File: config.mk
export PLATFORM = ihp-sg13g2
export DESIGN_NAME = regfile_sequencer_flat
export DESIGN_NICKNAME = d
export VERILOG_FILES = /design/src/rtl/regfile_sequencer_if.sv /design/src/rtl/regfile_sequencer.sv /design/src/flat_wrapper.sv
export SDC_FILE = /design/constraint.sdc
export NUM_CORES = 1
export LEC_CHECK = 0
export ABC_CLOCK_PERIOD_IN_PS = 850
export BUFFER_PORTS_ARGS = -buffer_cell sg13g2_buf_2
export CAP_MARGIN = 15
export CORE_MARGIN = 25
export CORE_UTILIZATION = 25
export CTS_CLUSTER_DIAMETER = 60
export DETAILED_ROUTE_END_ITERATION = 10
export MAX_ROUTING_LAYER = Metal4
export PLACE_DENSITY = 0.56
export SYNTH_ARGS = -nofsm -noshare
export SYNTH_HDL_FRONTEND = slang
export SYNTH_SLANG_ARGS = --single-unit
File: constraint.sdc
create_clock -name CLKb -period 0.85 [get_ports CLKb]
set_input_delay 0.17 -clock CLKb [delete_from_list [all_inputs] [get_ports CLKb]]
set_output_delay 0.17 -clock CLKb [all_outputs]
set_load 0.01 [all_outputs]
File: src/rtl/regfile_sequencer_if.sv
// Request channel from the instruction decoder into regfile_sequencer.
// The decoder holds the master side; the sequencer holds the slave side.
interface regfile_sequencer_if #(
  parameter int DW = 10,
  parameter int AW = 2
);
  logic          req_valid;
  logic          req_ready;
  logic [1:0]    req_op;
  logic [AW-1:0] req_src0;
  logic [AW-1:0] req_src1;
  logic [AW-1:0] req_dst;
  logic [DW-1:0] req_imm;

  modport master (
    output req_valid, req_op, req_src0, req_src1, req_dst, req_imm,
    input  req_ready
  );

  modport slave (
    input  req_valid, req_op, req_src0, req_src1, req_dst, req_imm,
    output req_ready
  );
endinterface

File: src/rtl/regfile_sequencer.sv
// Runs one register-file operation at a time: read, ALU exec window, writeback.
// Define REGSEQ_DEBUG_EN to add the debug read/write port (DREAD/DCAP states).
module regfile_sequencer #(
  parameter int DW          = 10,
  parameter int AW          = 2,
  parameter int EXEC_CYCLES = 1
) (
  input  logic          CLKb,
  input  logic          RSTb,
  regfile_sequencer_if.slave req,
  input  logic [DW-1:0] alu_result,
  output logic          operands_vld,
  output logic          busy,
  output logic          done,
  output logic [DW-1:0] rf_D,
  output logic          rf_ENW,
  output logic [AW-1:0] rf_WRA,
  output logic          rf_ENR0,
  output logic          rf_ENR1,
  output logic [AW-1:0] rf_RDA0,
  output logic [AW-1:0] rf_RDA1
`ifdef REGSEQ_DEBUG_EN
  ,
  input  logic          dbg_valid,
  output logic          dbg_ready,
  input  logic          dbg_we,
  input  logic [AW-1:0] dbg_addr,
  input  logic [DW-1:0] dbg_wdata,
  output logic [DW-1:0] dbg_rdata,
  input  logic [DW-1:0] rf_Q0
`endif
);

  localparam logic [1:0] OP_RR  = 2'b00;
  localparam logic [1:0] OP_LDI = 2'b10;
  localparam logic [1:0] OP_CMP = 2'b11;
  localparam logic [3:0] CNT_LOAD = 4'(EXEC_CYCLES - 1);

`ifdef REGSEQ_DEBUG_EN
  typedef enum logic [2:0] {IDLE, READ, EXEC, WRITE, DREAD, DCAP} state_t;
`else
  typedef enum logic [1:0] {IDLE, READ, EXEC, WRITE} state_t;
`endif

  state_t        state;
  logic [3:0]    cnt;
  logic [1:0]    op_q;
  logic [AW-1:0] dst_q;
  logic [DW-1:0] imm_q;
  logic          wsel_alu;

`ifdef REGSEQ_DEBUG_EN
  assign req.req_ready = !busy && !dbg_valid;
  assign dbg_ready     = !busy;
`else
  assign req.req_ready = !busy;
`endif

  // ALU result is only meaningful during WRITE, so it is muxed in rather than registered.
  assign rf_D = !rf_ENW ? '0 : (wsel_alu ? alu_result : imm_q);

  always_ff @(negedge CLKb or negedge RSTb) begin
    if (!RSTb) begin
      state        <= IDLE;
      cnt          <= '0;
      op_q         <= '0;
      dst_q        <= '0;
      imm_q        <= '0;
      wsel_alu     <= 1'b0;
      busy         <= 1'b0;
      done         <= 1'b0;
      operands_vld <= 1'b0;
      rf_ENW       <= 1'b0;
      rf_WRA       <= '0;
      rf_ENR0      <= 1'b0;
      rf_ENR1      <= 1'b0;
      rf_RDA0      <= '0;
      rf_RDA1      <= '0;
`ifdef REGSEQ_DEBUG_EN
      dbg_rdata    <= '0;
`endif
    end else begin
      done         <= 1'b0;
      operands_vld <= 1'b0;
      rf_ENW       <= 1'b0;
      rf_WRA       <= '0;
      rf_ENR0      <= 1'b0;
      rf_ENR1      <= 1'b0;
      case (state)
        IDLE: begin
`ifdef REGSEQ_DEBUG_EN
          if (dbg_valid) begin
            busy     <= 1'b1;
            dst_q    <= dbg_addr;
            imm_q    <= dbg_wdata;
            wsel_alu <= 1'b0;
            if (dbg_we) begin
              state  <= WRITE;
              rf_ENW <= 1'b1;
              rf_WRA <= dbg_addr;
              done   <= 1'b1;
            end else begin
              state   <= DREAD;
              rf_ENR0 <= 1'b1;
              rf_RDA0 <= dbg_addr;
            end
          end else
`endif
          if (req.req_valid) begin
            busy     <= 1'b1;
            op_q     <= req.req_op;
            dst_q    <= req.req_dst;
            imm_q    <= req.req_imm;
            wsel_alu <= (req.req_op != OP_LDI);
            if (req.req_op == OP_LDI) begin
              state  <= WRITE;
              rf_ENW <= 1'b1;
              rf_WRA <= req.req_dst;
              done   <= 1'b1;
            end else begin
              state   <= READ;
              rf_ENR0 <= 1'b1;
              rf_ENR1 <= (req.req_op == OP_RR) || (req.req_op == OP_CMP);
              rf_RDA0 <= req.req_src0;
              rf_RDA1 <= req.req_src1;
            end
          end
        end
        READ: begin
          state        <= EXEC;
          cnt          <= CNT_LOAD;
          operands_vld <= 1'b1;
          if (CNT_LOAD == 4'd0 && op_q == OP_CMP) done <= 1'b1;
        end
        EXEC: begin
          if (cnt == 4'd0) begin
            if (op_q == OP_CMP) begin
              state <= IDLE;
              busy  <= 1'b0;
            end else begin
              state  <= WRITE;
              rf_ENW <= 1'b1;
              rf_WRA <= dst_q;
              done   <= 1'b1;
            end
          end else begin
            cnt <= cnt - 4'd1;
            if (cnt == 4'd1 && op_q == OP_CMP) done <= 1'b1;
          end
        end
        WRITE: begin
          state <= IDLE;
          busy  <= 1'b0;
        end
`ifdef REGSEQ_DEBUG_EN
        DREAD: begin
          state <= DCAP;
          done  <= 1'b1;
        end
        DCAP: begin
          state     <= IDLE;
          busy      <= 1'b0;
          dbg_rdata <= rf_Q0;
        end
`endif
        default: begin
          state <= IDLE;
          busy  <= 1'b0;
        end
      endcase
    end
  end

endmodule

File: src/flat_wrapper.sv
// flat-port wrapper written by rule: the top's interface ports become plain ports
module regfile_sequencer_flat 
#(
  parameter int DW          = 10,
  parameter int AW          = 2,
  parameter int EXEC_CYCLES = 1
)
  (CLKb, RSTb, alu_result, operands_vld, busy, done, rf_D, rf_ENW, rf_WRA, rf_ENR0, rf_ENR1, rf_RDA0, rf_RDA1, req_req_valid, req_req_op, req_req_src0, req_req_src1, req_req_dst, req_req_imm, req_req_ready);
  regfile_sequencer_if #(.DW(DW), .AW(AW)) req_i ();
  input  logic CLKb;
  input  logic RSTb;
  input  logic [DW-1:0] alu_result;
  output logic operands_vld;
  output logic busy;
  output logic done;
  output logic [DW-1:0] rf_D;
  output logic rf_ENW;
  output logic [AW-1:0] rf_WRA;
  output logic rf_ENR0;
  output logic rf_ENR1;
  output logic [AW-1:0] rf_RDA0;
  output logic [AW-1:0] rf_RDA1;
  input wire logic [$bits(req_i.req_valid)-1:0] req_req_valid;
  input wire logic [$bits(req_i.req_op)-1:0] req_req_op;
  input wire logic [$bits(req_i.req_src0)-1:0] req_req_src0;
  input wire logic [$bits(req_i.req_src1)-1:0] req_req_src1;
  input wire logic [$bits(req_i.req_dst)-1:0] req_req_dst;
  input wire logic [$bits(req_i.req_imm)-1:0] req_req_imm;
  output wire logic [$bits(req_i.req_ready)-1:0] req_req_ready;
  assign req_i.req_valid = req_req_valid;
  assign req_i.req_op = req_req_op;
  assign req_i.req_src0 = req_req_src0;
  assign req_i.req_src1 = req_req_src1;
  assign req_i.req_dst = req_req_dst;
  assign req_i.req_imm = req_req_imm;
  assign req_req_ready = req_i.req_ready;
  regfile_sequencer #(.DW(DW), .AW(AW), .EXEC_CYCLES(EXEC_CYCLES)) u_core (.CLKb(CLKb), .RSTb(RSTb), .req(req_i), .alu_result(alu_result), .operands_vld(operands_vld), .busy(busy), .done(done), .rf_D(rf_D), .rf_ENW(rf_ENW), .rf_WRA(rf_WRA), .rf_ENR0(rf_ENR0), .rf_ENR1(rf_ENR1), .rf_RDA0(rf_RDA0), .rf_RDA1(rf_RDA1));
endmodule
## Yosys cells after proc, flatten, opt, wreduce, memory -nomap -nowiden

Cells that the tools add are included.

- $add $sub $neg: 1
- Equal/unequal tests: 12
- Multiplexer cells: 34
- Bitwise logic cells: 1
- Reductions and logical operators: 13

Operators by type and width:

| operator | number |
|---|---|
| $mux W10 | 2 |
| $mux W1 | 17 |
| $mux W2 | 8 |
| $eq A2 B2 Y1 const B | 5 |
| $pmux W2 S4 | 1 |
| $pmux W4 S2 | 1 |
| $ne A2 B2 Y1 const B | 3 |
| $pmux W1 S3 | 2 |
| $reduce_and A2 Y1 | 3 |
| $eq A4 B1 Y1 const B | 1 |
| $logic_not A2 Y1 | 2 |
| $logic_not A4 Y1 | 1 |
| $mux W4 | 1 |
| $ne A2 B1 Y1 const B | 2 |
| $pmux W2 S2 | 1 |
| $reduce_and A4 Y1 | 1 |
| $sub A4 B1 Y4 const B | 1 |
| $reduce_and A3 Y1 | 1 |
| $reduce_bool A3 Y1 | 1 |
| $eq A2 B1 Y1 const B | 1 |
| $pmux W1 S2 | 1 |
| $reduce_bool A2 Y1 | 1 |
| $logic_and A1 B1 Y1 | 1 |
| $logic_not A1 Y1 | 1 |
| 2 further kinds | 2 |

- Register bits: 33
- Input port bits: 31
- Output and inout port bits: 23
- Logic and storage cells: 76

## Depth between registers and ports, before layout

Gate-level depths: netlist of run 1.

- Word-level depth: 5
- Mapped depth: 4

==> reports/results.tsv, run 1 <==
metric	value	unit
outcome	complete, but fails checks	
violated checks	setup timing	
CP endpoint kind	output port	
Cell Area, Synth	0.00286	sq mm
register share of total power	0.478	
Root Buffer	buf_4	
WL final	6490	um
Netlist cell types	27	
clk sink count	33	
Seq/Total Area, Yosys	0.565	
Crit path buffers/inverters	2	
RSZ-0062 raised after global routing	yes	
Top Family by Delay on Critical Path	flip-flops	
Rel. slew slack	0.940	
Clk pwr share	0.169	
WL/cell	22.3	um
TNS Setup	-11890	ps
total CTS buffers	9	
Hold Crit Class	reg -> reg	
Initial Util	0.263	
final worst slack	-576	ps
first-pass GRT wire length	9720	um
number of buffers added on ports	53	
Vias/cell	4.79	
row cnt	27	
nets	317	
post-synthesis net count	170	
Worst EP arrival	1260	ps
Final Cell Area	0.00440	sq mm
vias in the first global route	1529	
reg-to-reg endpoint	u_core.rf_WRA[0]$_DFF_NN0_	
syn_area_per_cell	20.6	sq um
P_int	5000	uW
cell area power density	1530	mW/mm^2
post-synthesis xor/xnor area fraction	0	
R2R depth	5	
detailed placement HPWL	5090	um
post-synthesis simple-gate area fraction	0.169	
initial antenna violation count	0	
Tot Pwr	6730	uW
Place WS	-408	ps
Ys Warns	1	
most common cell after layout, fill and taps aside	buf_2	
Hold Crit Depth	2	
worst slew pin tran	150	ps
leakage power	0.433	uW
slowest cell on the critical path	dfrbpq_2	
TritonCTS clock tree	done	
Max IR drop VDD	15900	uV
gr ovfl total	0	
hold path endpoint	u_core.rf_WRA[1]$_DFF_NN0_	
via count	1395	
num ports	54	
die area	0.0247	sq mm
Clock Latency Late Sink	220	ps
Tapcells	0	
CTS clk-pin slew, worst paths	30	ps
CP Class	reg -> out	
# diodes	0	
drt first pass iters	4	
Sw Ratio	0.257	
main combinational cell family by area after synthesis	multiplexers	
initial DRC count	48	
hold path start	u_core.dst_q[1]$_DFFE_NN0P_	
Crit Reg-Reg Startpoint	u_core.state[0]$_DFFE_NN0P_	
most frequent cells in the layout	54 x buf_2, 43 x inv_1, 38 x buf_1	
Gate Count Post-Synth	139	
gr usage total	0.0504	
Yosys reg bits	33	
P_sw	1730	uW
Critical Path, Cell by Cell	buf_8 -> mux2_1 -> and2_1 -> buf_2	
clock skew	6.96	ps
Max FO, Critical Path	7	
hold_buf cts	0	
maxcap violations	0	
Final setup viols	50	
max-slew violation count	0	
complex-gate fraction of the synthesized area	0.0526	
Reg2Reg Setup Slack	30	ps
antenna viol nets, final	0	
residual DRC count	0	
clk buf depth	2	
Min Hold Slack	309	ps
mux share of post-synthesis cell area	0.177	
CP max stage delay	210	ps
Main synth FF type	dfrbpq_1	
Logic pwr share	0.353	
die height	157	um
critical path depth	4	
fraction of layout cells with a size suffix above 1	0.347	
Synth-to-Final Area Change	53.6	%
Die Span X	157	um
total core area	0.0109	sq mm
largest net degree at the start of global routing	9	
Cell Area, Placed	0.00382	sq mm
Final GP Congestion	0.691	
crit path launch type	flip-flop	
data required time of the worst path	680	ps
Final Hold Vio Count	0	
number of max-fanout violations in the final report	0	
H-tree depth	3	
[cells in the mapped netlist (all sizes together), types with 2 or more instances]
| master | count | area share |
|---|---|---|
| dfrbpq | 33 | 0.56 |
| mux2 | 28 | 0.18 |
| and2 | 13 | 0.041 |
| nand2 | 9 | 0.023 |
| o21ai | 9 | 0.029 |
| inv | 6 | 0.012 |
| nand4 | 6 | 0.023 |
| nor2 | 6 | 0.018 |
| nor2b | 6 | 0.023 |
| a21oi | 5 | 0.016 |
| buf | 5 | 0.024 |
| nor3 | 3 | 0.012 |
| nand2b | 2 | 0.0082 |
| nand3 | 2 | 0.0063 |
| or2 | 2 | 0.0063 |
[final cells by class]
type | instances | area, sq um
Inverter | 5 | 34.5
Multi-Input combinational cell | 95 | 1180
Clock inverter | 40 | 218
Fill cell | 697 | 6480
Sequential cell | 33 | 1620
Clock buffer | 9 | 131
Timing Repair Buffer | 109 | 1210
[power groups by stage]
stage	clock network, uW	logic (uW)	registers (uW)
6_report	1140	2380	3220
5_1_grt	1320	2610	3270
4_1_cts	1150	2320	3210
3_5_place_dp	170	2170	3210
3_3_place_gp	170	2150	3210
2_1_floorplan	170	1170	3210
[timing repair]
item,CTS,global route
setup buffers,2,5
hold endpoints to repair,0,0
endpoints found under the setup margin,50,53
pin swaps,13,3
gates resized for setup,12,9
[metal layers]
metal   up-vias  GRT usage  wire, um
Metal3       11     0.0602      2980
Metal4        0          0        49
Metal1      809          -         -
Metal2      575     0.0881      3460
Metal5        -          -         0
[per-stage QoR]
stage | util | cells
CTS | 0.397 | 286
finish | 0.404 | 291
global placement | 0.352 | 236
global route | 0.404 | 291
floorplan | - | 139
detailed placement | 0.352 | 236
[worst max-delay path by stage]
| stage | startpoint | endpoint | slack, ps |
|---|---|---|---|
| floorplan | req_req_valid | u_core.op_q[1]$_DFFE_NN0P_ | -320 |
| global placement | req_req_valid | u_core.imm_q[8]$_DFFE_NN0P_ | -400 |
| detailed placement | req_req_valid | u_core.imm_q[5]$_DFFE_NN0P_ | -410 |
| CTS | u_core.wsel_alu$_DFFE_NN0P_ | rf_D[9] | -580 |
| global route | u_core.wsel_alu$_DFFE_NN0P_ | rf_D[9] | -630 |
| finish | u_core.wsel_alu$_DFFE_NN0P_ | rf_D[9] | -580 |
[state kept, by name (all words and copies together), names as in the netlist]
signal and count:
u_core.imm_q 10, u_core.rf_ENW 1, u_core.operands_vld 1, u_core.rf_ENR1 1, u_core.done 1, u_core.rf_RDA1 2, u_core.rf_WRA 2, u_core.wsel_alu 1
u_core.busy 1, u_core.rf_RDA0 2, u_core.rf_ENR0 1, u_core.state 2, u_core.dst_q 2, u_core.op_q 2, u_core.cnt 4
[logic make-up after synthesis]
kind of cell           count (synthesis)
buffers and inverters                 11
flip-flops                            33
AO/OA/AOI/OAI                         16
AND/OR/NAND/NOR                       51
multiplexers                          28
[worst reg2reg max path, stage by stage, from the launching register on]
cell and delay (ps):
dfrbpq_1 180, buf_1 100, nor2b_2 60, nand4_1 110, buf_2 130, o21ai_1 110
Note: power is estimated with default switching activity, not from simulation.
==> inputs of run 2 (changes only) <==
Settings changed: ABC_AREA set to 1.
==> run 2 against run 1 <==
Net effect:
- the run still ends with setup timing unresolved
- clock skew up 2.2 ps
- global-route usage up 0.44 points
- first-iteration DRC count up 6.3%
- largest power group unchanged
==> reports/results.tsv, run 2 <==
metric	value	unit	change
num ports	54		unchanged
Final setup viols	50		unchanged
Clk pwr share	0.159		-0.010
clk sink count	33		unchanged
number of max-fanout violations in the final report	0		unchanged
RSZ-0062 raised after global routing	yes		
first-pass GRT wire length	10300	um	+5.6%
Sw Ratio	0.286		+0.0291
crit path launch type	flip-flop		
maxcap violations	0		unchanged
TritonCTS clock tree	done		
drt first pass iters	4		unchanged
Gate Count Post-Synth	175		+26%
Largest register FFs	10		unchanged
biggest regs	u_core.imm_q: 10 flops, u_core.cnt: 4 flops		
largest cells by area after synthesis	dfrbpq_1 58%, o21ai_1 8.4%, a21oi_1 7.1%		
Vias/cell	4.45		-7.2%
leakage power	0.408	uW	-5.7%
Root Buffer	buf_4		
placed insts	271		+15%
Die Span X	156	um	-0.69%
post-synth top area share	0.576		+0.0117
WL/cell	20.6	um	-7.9%
Cell Area, Synth	0.00281	sq mm	-2.0%
P_int	5100	uW	+2.0%
Synth-to-Final Area Change	69.1	%	
cell type with the largest total area after synthesis	dfrbpq_1		
gr usage total	0.0548		+0.00436
gr ovfl total	0		unchanged
total CTS buffers	9		unchanged
data required time of the worst path	680	ps	about the same
Worst EP arrival	1200	ps	-60 ps
Logic pwr share	0.387		+0.034
clock skew	9.11	ps	+2.15 ps
synth cell count leaders	33 x dfrbpq_1, 30 x inv_1, 27 x nand2_1		
antenna viol nets, final	0		unchanged
initial antenna violation count	0		unchanged
largest reg by FF count	u_core.imm_q		
Final GP Congestion	0.651		-5.8%
Ys Warns	1		unchanged
row cnt	27		unchanged
Layout Cells excl Fill	331		+14%
nets	357		+13%
number of buffers added on ports	53		unchanged
fraction of layout cells with a size suffix above 1	0.408		+0.0608
die height	156	um	-0.69%
detailed placement HPWL	5130	um	+0.85%
final worst slack	-519	ps	+57.5 ps
largest net degree at the start of global routing	9		unchanged
max-slew violation count	0		unchanged
Hold Crit Depth	1		-1
most common cell after layout, fill and taps aside	inv_1		
CP Class	reg -> out		
CTS clk-pin slew, worst paths	30	ps	about the same
total core area	0.0107	sq mm	-1.4%
die area	0.0243	sq mm	-1.4%
Reg2Reg Setup Slack	-60	ps	-90 ps
Main synth FF type	dfrbpq_1		
Max FO, Critical Path	7		unchanged
Netlist cell types	18		-33%
R2R depth	7		+2
post-synthesis net count	206		+21%
outcome	complete, but fails checks		
Filler cells	689		-1.1%
syn_area_per_cell	16.0	sq um	-22%
Clock Latency Late Sink	220	ps	about the same
register share of total power	0.455		-0.023
P_sw	2040	uW	+18%
Tapcells	0		unchanged
clk buf depth	2		unchanged
Hold Crit Class	reg -> reg		
violated checks	setup timing		
H-tree depth	3		unchanged
worst slew pin tran	142	ps	-8.70 ps
Initial Util	0.261		-0.00181
most frequent cells in the layout	62 x inv_1, 53 x buf_2, 38 x buf_1		
Max IR drop VDD	15500	uV	-2.2%
CP endpoint kind	output port		
Final Hold Vio Count	0		unchanged
Rel. slew slack	0.944		+0.00347
Yosys reg bits	33		unchanged
initial DRC count	51		+6.3%
Min Hold Slack	301	ps	-8.06 ps
# diodes	0		unchanged
via count	1473		+5.6%
WL final	6800	um	+4.8%
residual DRC count	0		unchanged
vias in the first global route	1611		+5.4%
cell area power density	1510	mW/mm^2	-1.5%
Seq/Total Area, Yosys	0.576		+0.0117
top-count cell post-synth	dfrbpq_1		
-- run 2: cell count changes in the layout (fill, tap and decap cells not counted), sizes merged, moves of 5 or more --
cell   change
inv       +26
mux2      -24
nand2     +21
nor2b      -5
buf        +6
nor2      +10
nand4      -6
and2      -13
a21oi     +17
o21ai     +17
-- run 2: repair_timing --
| item | CTS | global route |
|---|---|---|
| setup endpoints to repair | 50 | 54 |
| hold buffers | 0 | 0 |
| setup buffers | 6 | 8 |
| hold endpoints to repair | 0 | 0 |
| gates resized for setup | 31 | 18 |
| pin swaps | 15 | 13 |
-- run 2: layout make-up --
| class | instances | area, sq um | area share |
|---|---|---|---|
| clock inverters | 40 | 218 | 0.0459 |
| flip-flops and latches | 33 | 1630 | 0.343 |
| clock buffers | 9 | 131 | 0.0275 |
| repair buffers | 115 | 1520 | 0.320 |
| inverters | 31 | 221 | 0.0467 |
| multi-input cells | 103 | 1030 | 0.217 |
-- run 2: per-stage QoR --
stage	util	TNS (ps)	total power (uW)	worst slack, ps	instance area (sq um)
6_report	0.442	-11150	7140	-519	4740
4_1_cts	0.427	-11570	6970	-538	4580
3_5_place_dp	0.362	-17320	5550	-431	3890
2_1_floorplan	-	-7420	4700	-258	3010
3_3_place_gp	0.362	-16940	5500	-405	3890
5_1_grt	0.442	-13130	7690	-615	4740
-- run 2: power groups by stage --
stage               combinational [uW]  clock (uW)  sequential, uW
floorplan                         1300         170            3230
global placement                  2120         170            3210
detailed placement                2170         170            3210
CTS                               2580        1160            3230
global route                      3060        1340            3300
finish                            2760        1130            3250
-- run 2: worst paths after layout --
path | start | end
worst max-delay path | u_core.wsel_alu$_DFFE_NN0P_ | rf_D[3]
worst min-delay path | u_core.cnt[3]$_DFFE_NN0P_ | u_core.cnt[3]$_DFFE_NN0P_
worst max register to register | u_core.state[1]$_DFFE_NN0P_ | u_core.rf_RDA1[1]$_DFFE_NN0P_
worst min register to register | u_core.cnt[3]$_DFFE_NN0P_ | u_core.cnt[3]$_DFFE_NN0P_
max in group asynchronous | RSTb | u_core.dst_q[0]$_DFFE_NN0P_
min in group asynchronous | RSTb | u_core.cnt[0]$_DFFE_NN0P_
-- run 2: kinds of logic after synthesis --
kind of cell / Yosys count / share of synthesized area
AO/OA/AOI/OAI: 49 / 0.159
buffers and inverters: 39 / 0.0977
flip-flops: 33 / 0.576
multiplexers: 4 / 0.0259
AND/OR/NAND/NOR: 50 / 0.141
-- run 2: layer usage --
layer	vias to the layer above	track usage	routed length, um	share of wire
Metal5	-	-	0	0
Metal3	6	0.0615	2800	0.41
Metal1	889	-	-	-
Metal4	0	0	28	0.0041
Metal2	578	0.101	3980	0.58
-- run 2: critical path: stages (launching register included) --
cell	delay, ps
dfrbpq_2	220
inv_8	50
buf_16	70
o21ai_1	80
a21oi_1	50
buf_2	90
==> inputs of run 3 (changes only) <==
Settings changed: ABC_CLOCK_PERIOD_IN_PS 850 to 1530, CORE_UTILIZATION 25 to 51, PLACE_DENSITY 0.56 to 0.91.
Clock period 0.85 ns to 1.53 ns, I/O delays scaled along.
==> run 3 against run 2 <==
Net effect:
- the run still ends with setup timing unresolved
- cell area fell by 11%
- first-iteration DRC count rose to 3.5 times the previous value
- sequential share of layout area rose by 4.0 points
- sequential cell count did not move
- hold slack got worse by 22 ps
- core utilization rose by 36 points
- non-clock buffer count fell by 19
- critical path depth did not move
- sequential power fell by 43%
- clock power fell by 40%
- wire length rose by 18%
- global-route usage rose by 4.4 points
- critical path type unchanged
- largest power group unchanged
- highest routed layer unchanged
==> reports/results.tsv, run 3 (synthesized netlist as in run 2, its figures left out) <==
metric	value	unit	change
Final GP Congestion	0.702		+7.7%
busiest grt layer	Metal2		
die height	124	um	-20%
gr usage total	0.0992		+0.0445
violated checks	setup timing		
largest reg by FF count	u_core.imm_q		
R2R depth	7		unchanged
Hold Crit Class	reg -> reg		
Rel. slew slack	0.942		-0.00110
CP Class	reg -> out		
largest net degree at the start of global routing	9		unchanged
number of max-fanout violations in the final report	0		unchanged
max-slew violation count	0		unchanged
Largest register FFs	10		unchanged
Worst setup startpoint	u_core.wsel_alu$_DFFE_NN0P_		
hold path start	u_core.cnt[3]$_DFFE_NN0P_		
Die Span X	124	um	-20%
Min Hold Slack	279	ps	-21.6 ps
Initial Util	0.532		+0.270
Clock Latency Late Sink	230	ps	about the same
leakage power	0.103	uW	-75%
final worst slack	-374	ps	+145 ps
# diodes	0		unchanged
Tapcells	0		unchanged
Root Buffer	buf_4		
reg-to-reg endpoint	u_core.rf_RDA0[1]$_DFFE_NN0P_		
TritonCTS clock tree	done		
register area	0.00163	sq mm	unchanged
Crit Reg-Reg Startpoint	u_core.state[1]$_DFFE_NN0P_		
total core area	0.00527	sq mm	-51%
nets	338		-5.3%
worst slew pin tran	144	ps	+2.76 ps
drt first pass iters	4		unchanged
most common cell after layout, fill and taps aside	inv_1		
outcome	complete, but fails checks		
total CTS buffers	9		unchanged
Filler cells	209		-70%
antenna viol nets, final	0		unchanged
Vias/cell	5.54		+24%
crit path launch type	flip-flop		
WL final	8030	um	+18%
clk sink count	33		unchanged
Worst EP arrival	1600	ps	+400 ps
CP endpoint kind	output port		
initial antenna violation count	0		unchanged
Max IR drop VDD	28000	uV	+80%
vias in the first global route	1677		+4.1%
CTS clk-pin slew, worst paths	40	ps	about the same
Final Hold Vio Count	0		unchanged
initial DRC count	180		+250%
Final Core Density	0.805		+0.363
fraction of layout cells with a size suffix above 1	0.353		-0.0553
via count	1727		+17%
area of the multi-input gates	951	sq um	-7.4%
Metal2 Track Usage GR	0.203		+0.102
most frequent cells in the layout	65 x inv_1, 56 x buf_2, 27 x dfrbpq_1		
number of buffers added on ports	53		unchanged
Place WS	-220	ps	+211 ps
num ports	54		unchanged
biggest regs	u_core.imm_q: 10 flops, u_core.cnt: 4 flops		
hold_buf cts	0		unchanged
Metal4 GRT Util	0.0101		+0.0101
data required time of the worst path	1220	ps	+540 ps
Synth-to-Final Area Change	51.3	%	
Tot Pwr	3860	uW	-46%
maxcap violations	0		unchanged
hold path endpoint	u_core.cnt[3]$_DFFE_NN0P_		
clk buf depth	2		unchanged
first-pass GRT wire length	11900	um	+16%
Final setup viols	23		-54%
gr ovfl total	0		unchanged
RSZ-0062 raised after global routing	yes		
cell area power density	910	mW/mm^2	-40%
residual DRC count	0		unchanged
Metal3 usage	0.0878		+0.0264
Reg2Reg Setup Slack	520	ps	+580 ps
Hold Crit Depth	1		unchanged
Max FO, Critical Path	6		-1
clock skew	15.2	ps	+6.10 ps
die area	0.0154	sq mm	-37%
row cnt	19		-30%
H-tree depth	3		unchanged
WL/cell	25.7	um	+25%
detailed placement HPWL	4870	um	-5.0%
-- run 3: cell types whose count changed in the layout (fill, tap and decap cells not counted), moves of 3 or more --
cell / previous run / this run
buf_1: 38 / 21
buf_16: 9 / 1
buf_2: 53 / 56
inv_1: 62 / 65
nand2_1: 16 / 26
nand2_2: 14 / 4
nor2_1: 4 / 12
nor2_2: 12 / 4
-- run 3: repair_timing --
item | 4_1_cts | 5_1_grt
setup endpoints to repair | 25 | 34
setup buffers | 8 | 4
pin swaps | 4 | 7
resized for setup | 16 | 13
-- run 3: worst max-delay path: stages (launching register included) --
cell	delay, ps
dfrbpq_2	230
inv_8	50
buf_2	80
buf_1	70
a21oi_2	80
buf_2	100
-- run 3: cell type report --
class | count | area share
Sequential cell | 33 | 0.383
Timing Repair Buffer | 96 | 0.262
Multi-Input combinational cell | 103 | 0.224
Clock inverter | 40 | 0.0513
Inverter | 31 | 0.0483
Clock buffer | 9 | 0.0308
-- run 3: routing by layer --
metal   wire [um]  share of wire
Metal2       4570           0.57
Metal3       2840           0.35
Metal4        613          0.076
Metal5          0              0
-- run 3: how the worst max path moves through the flow --
stage               cells after the start                         end  slack, ps
global placement                        8  u_core.rf_WRA[1]$_DFF_NN0_       -200
CTS                                     4                     rf_D[8]       -360
detailed placement                      8  u_core.rf_WRA[0]$_DFF_NN0_       -220
global route                            5                     rf_D[6]       -420
floorplan                               5                     rf_D[5]        -50
finish                                  5                     rf_D[6]       -370
-- run 3: power by group --
group / total (uW) / switching (uW) / internal [uW]
registers: 1840 / 158 / 1680
logic: 1350 / 672 / 673
clock network: 680 / 382 / 298
-- run 3: stage by stage --
step	setup TNS (ps)	instance area (sq um)	instances
2_1_floorplan	-360	2930	175
3_3_place_gp	-5270	3590	253
3_5_place_dp	-5810	3590	253
4_1_cts	-3800	4120	309
5_1_grt	-4880	4240	312
6_report	-3780	4240	312
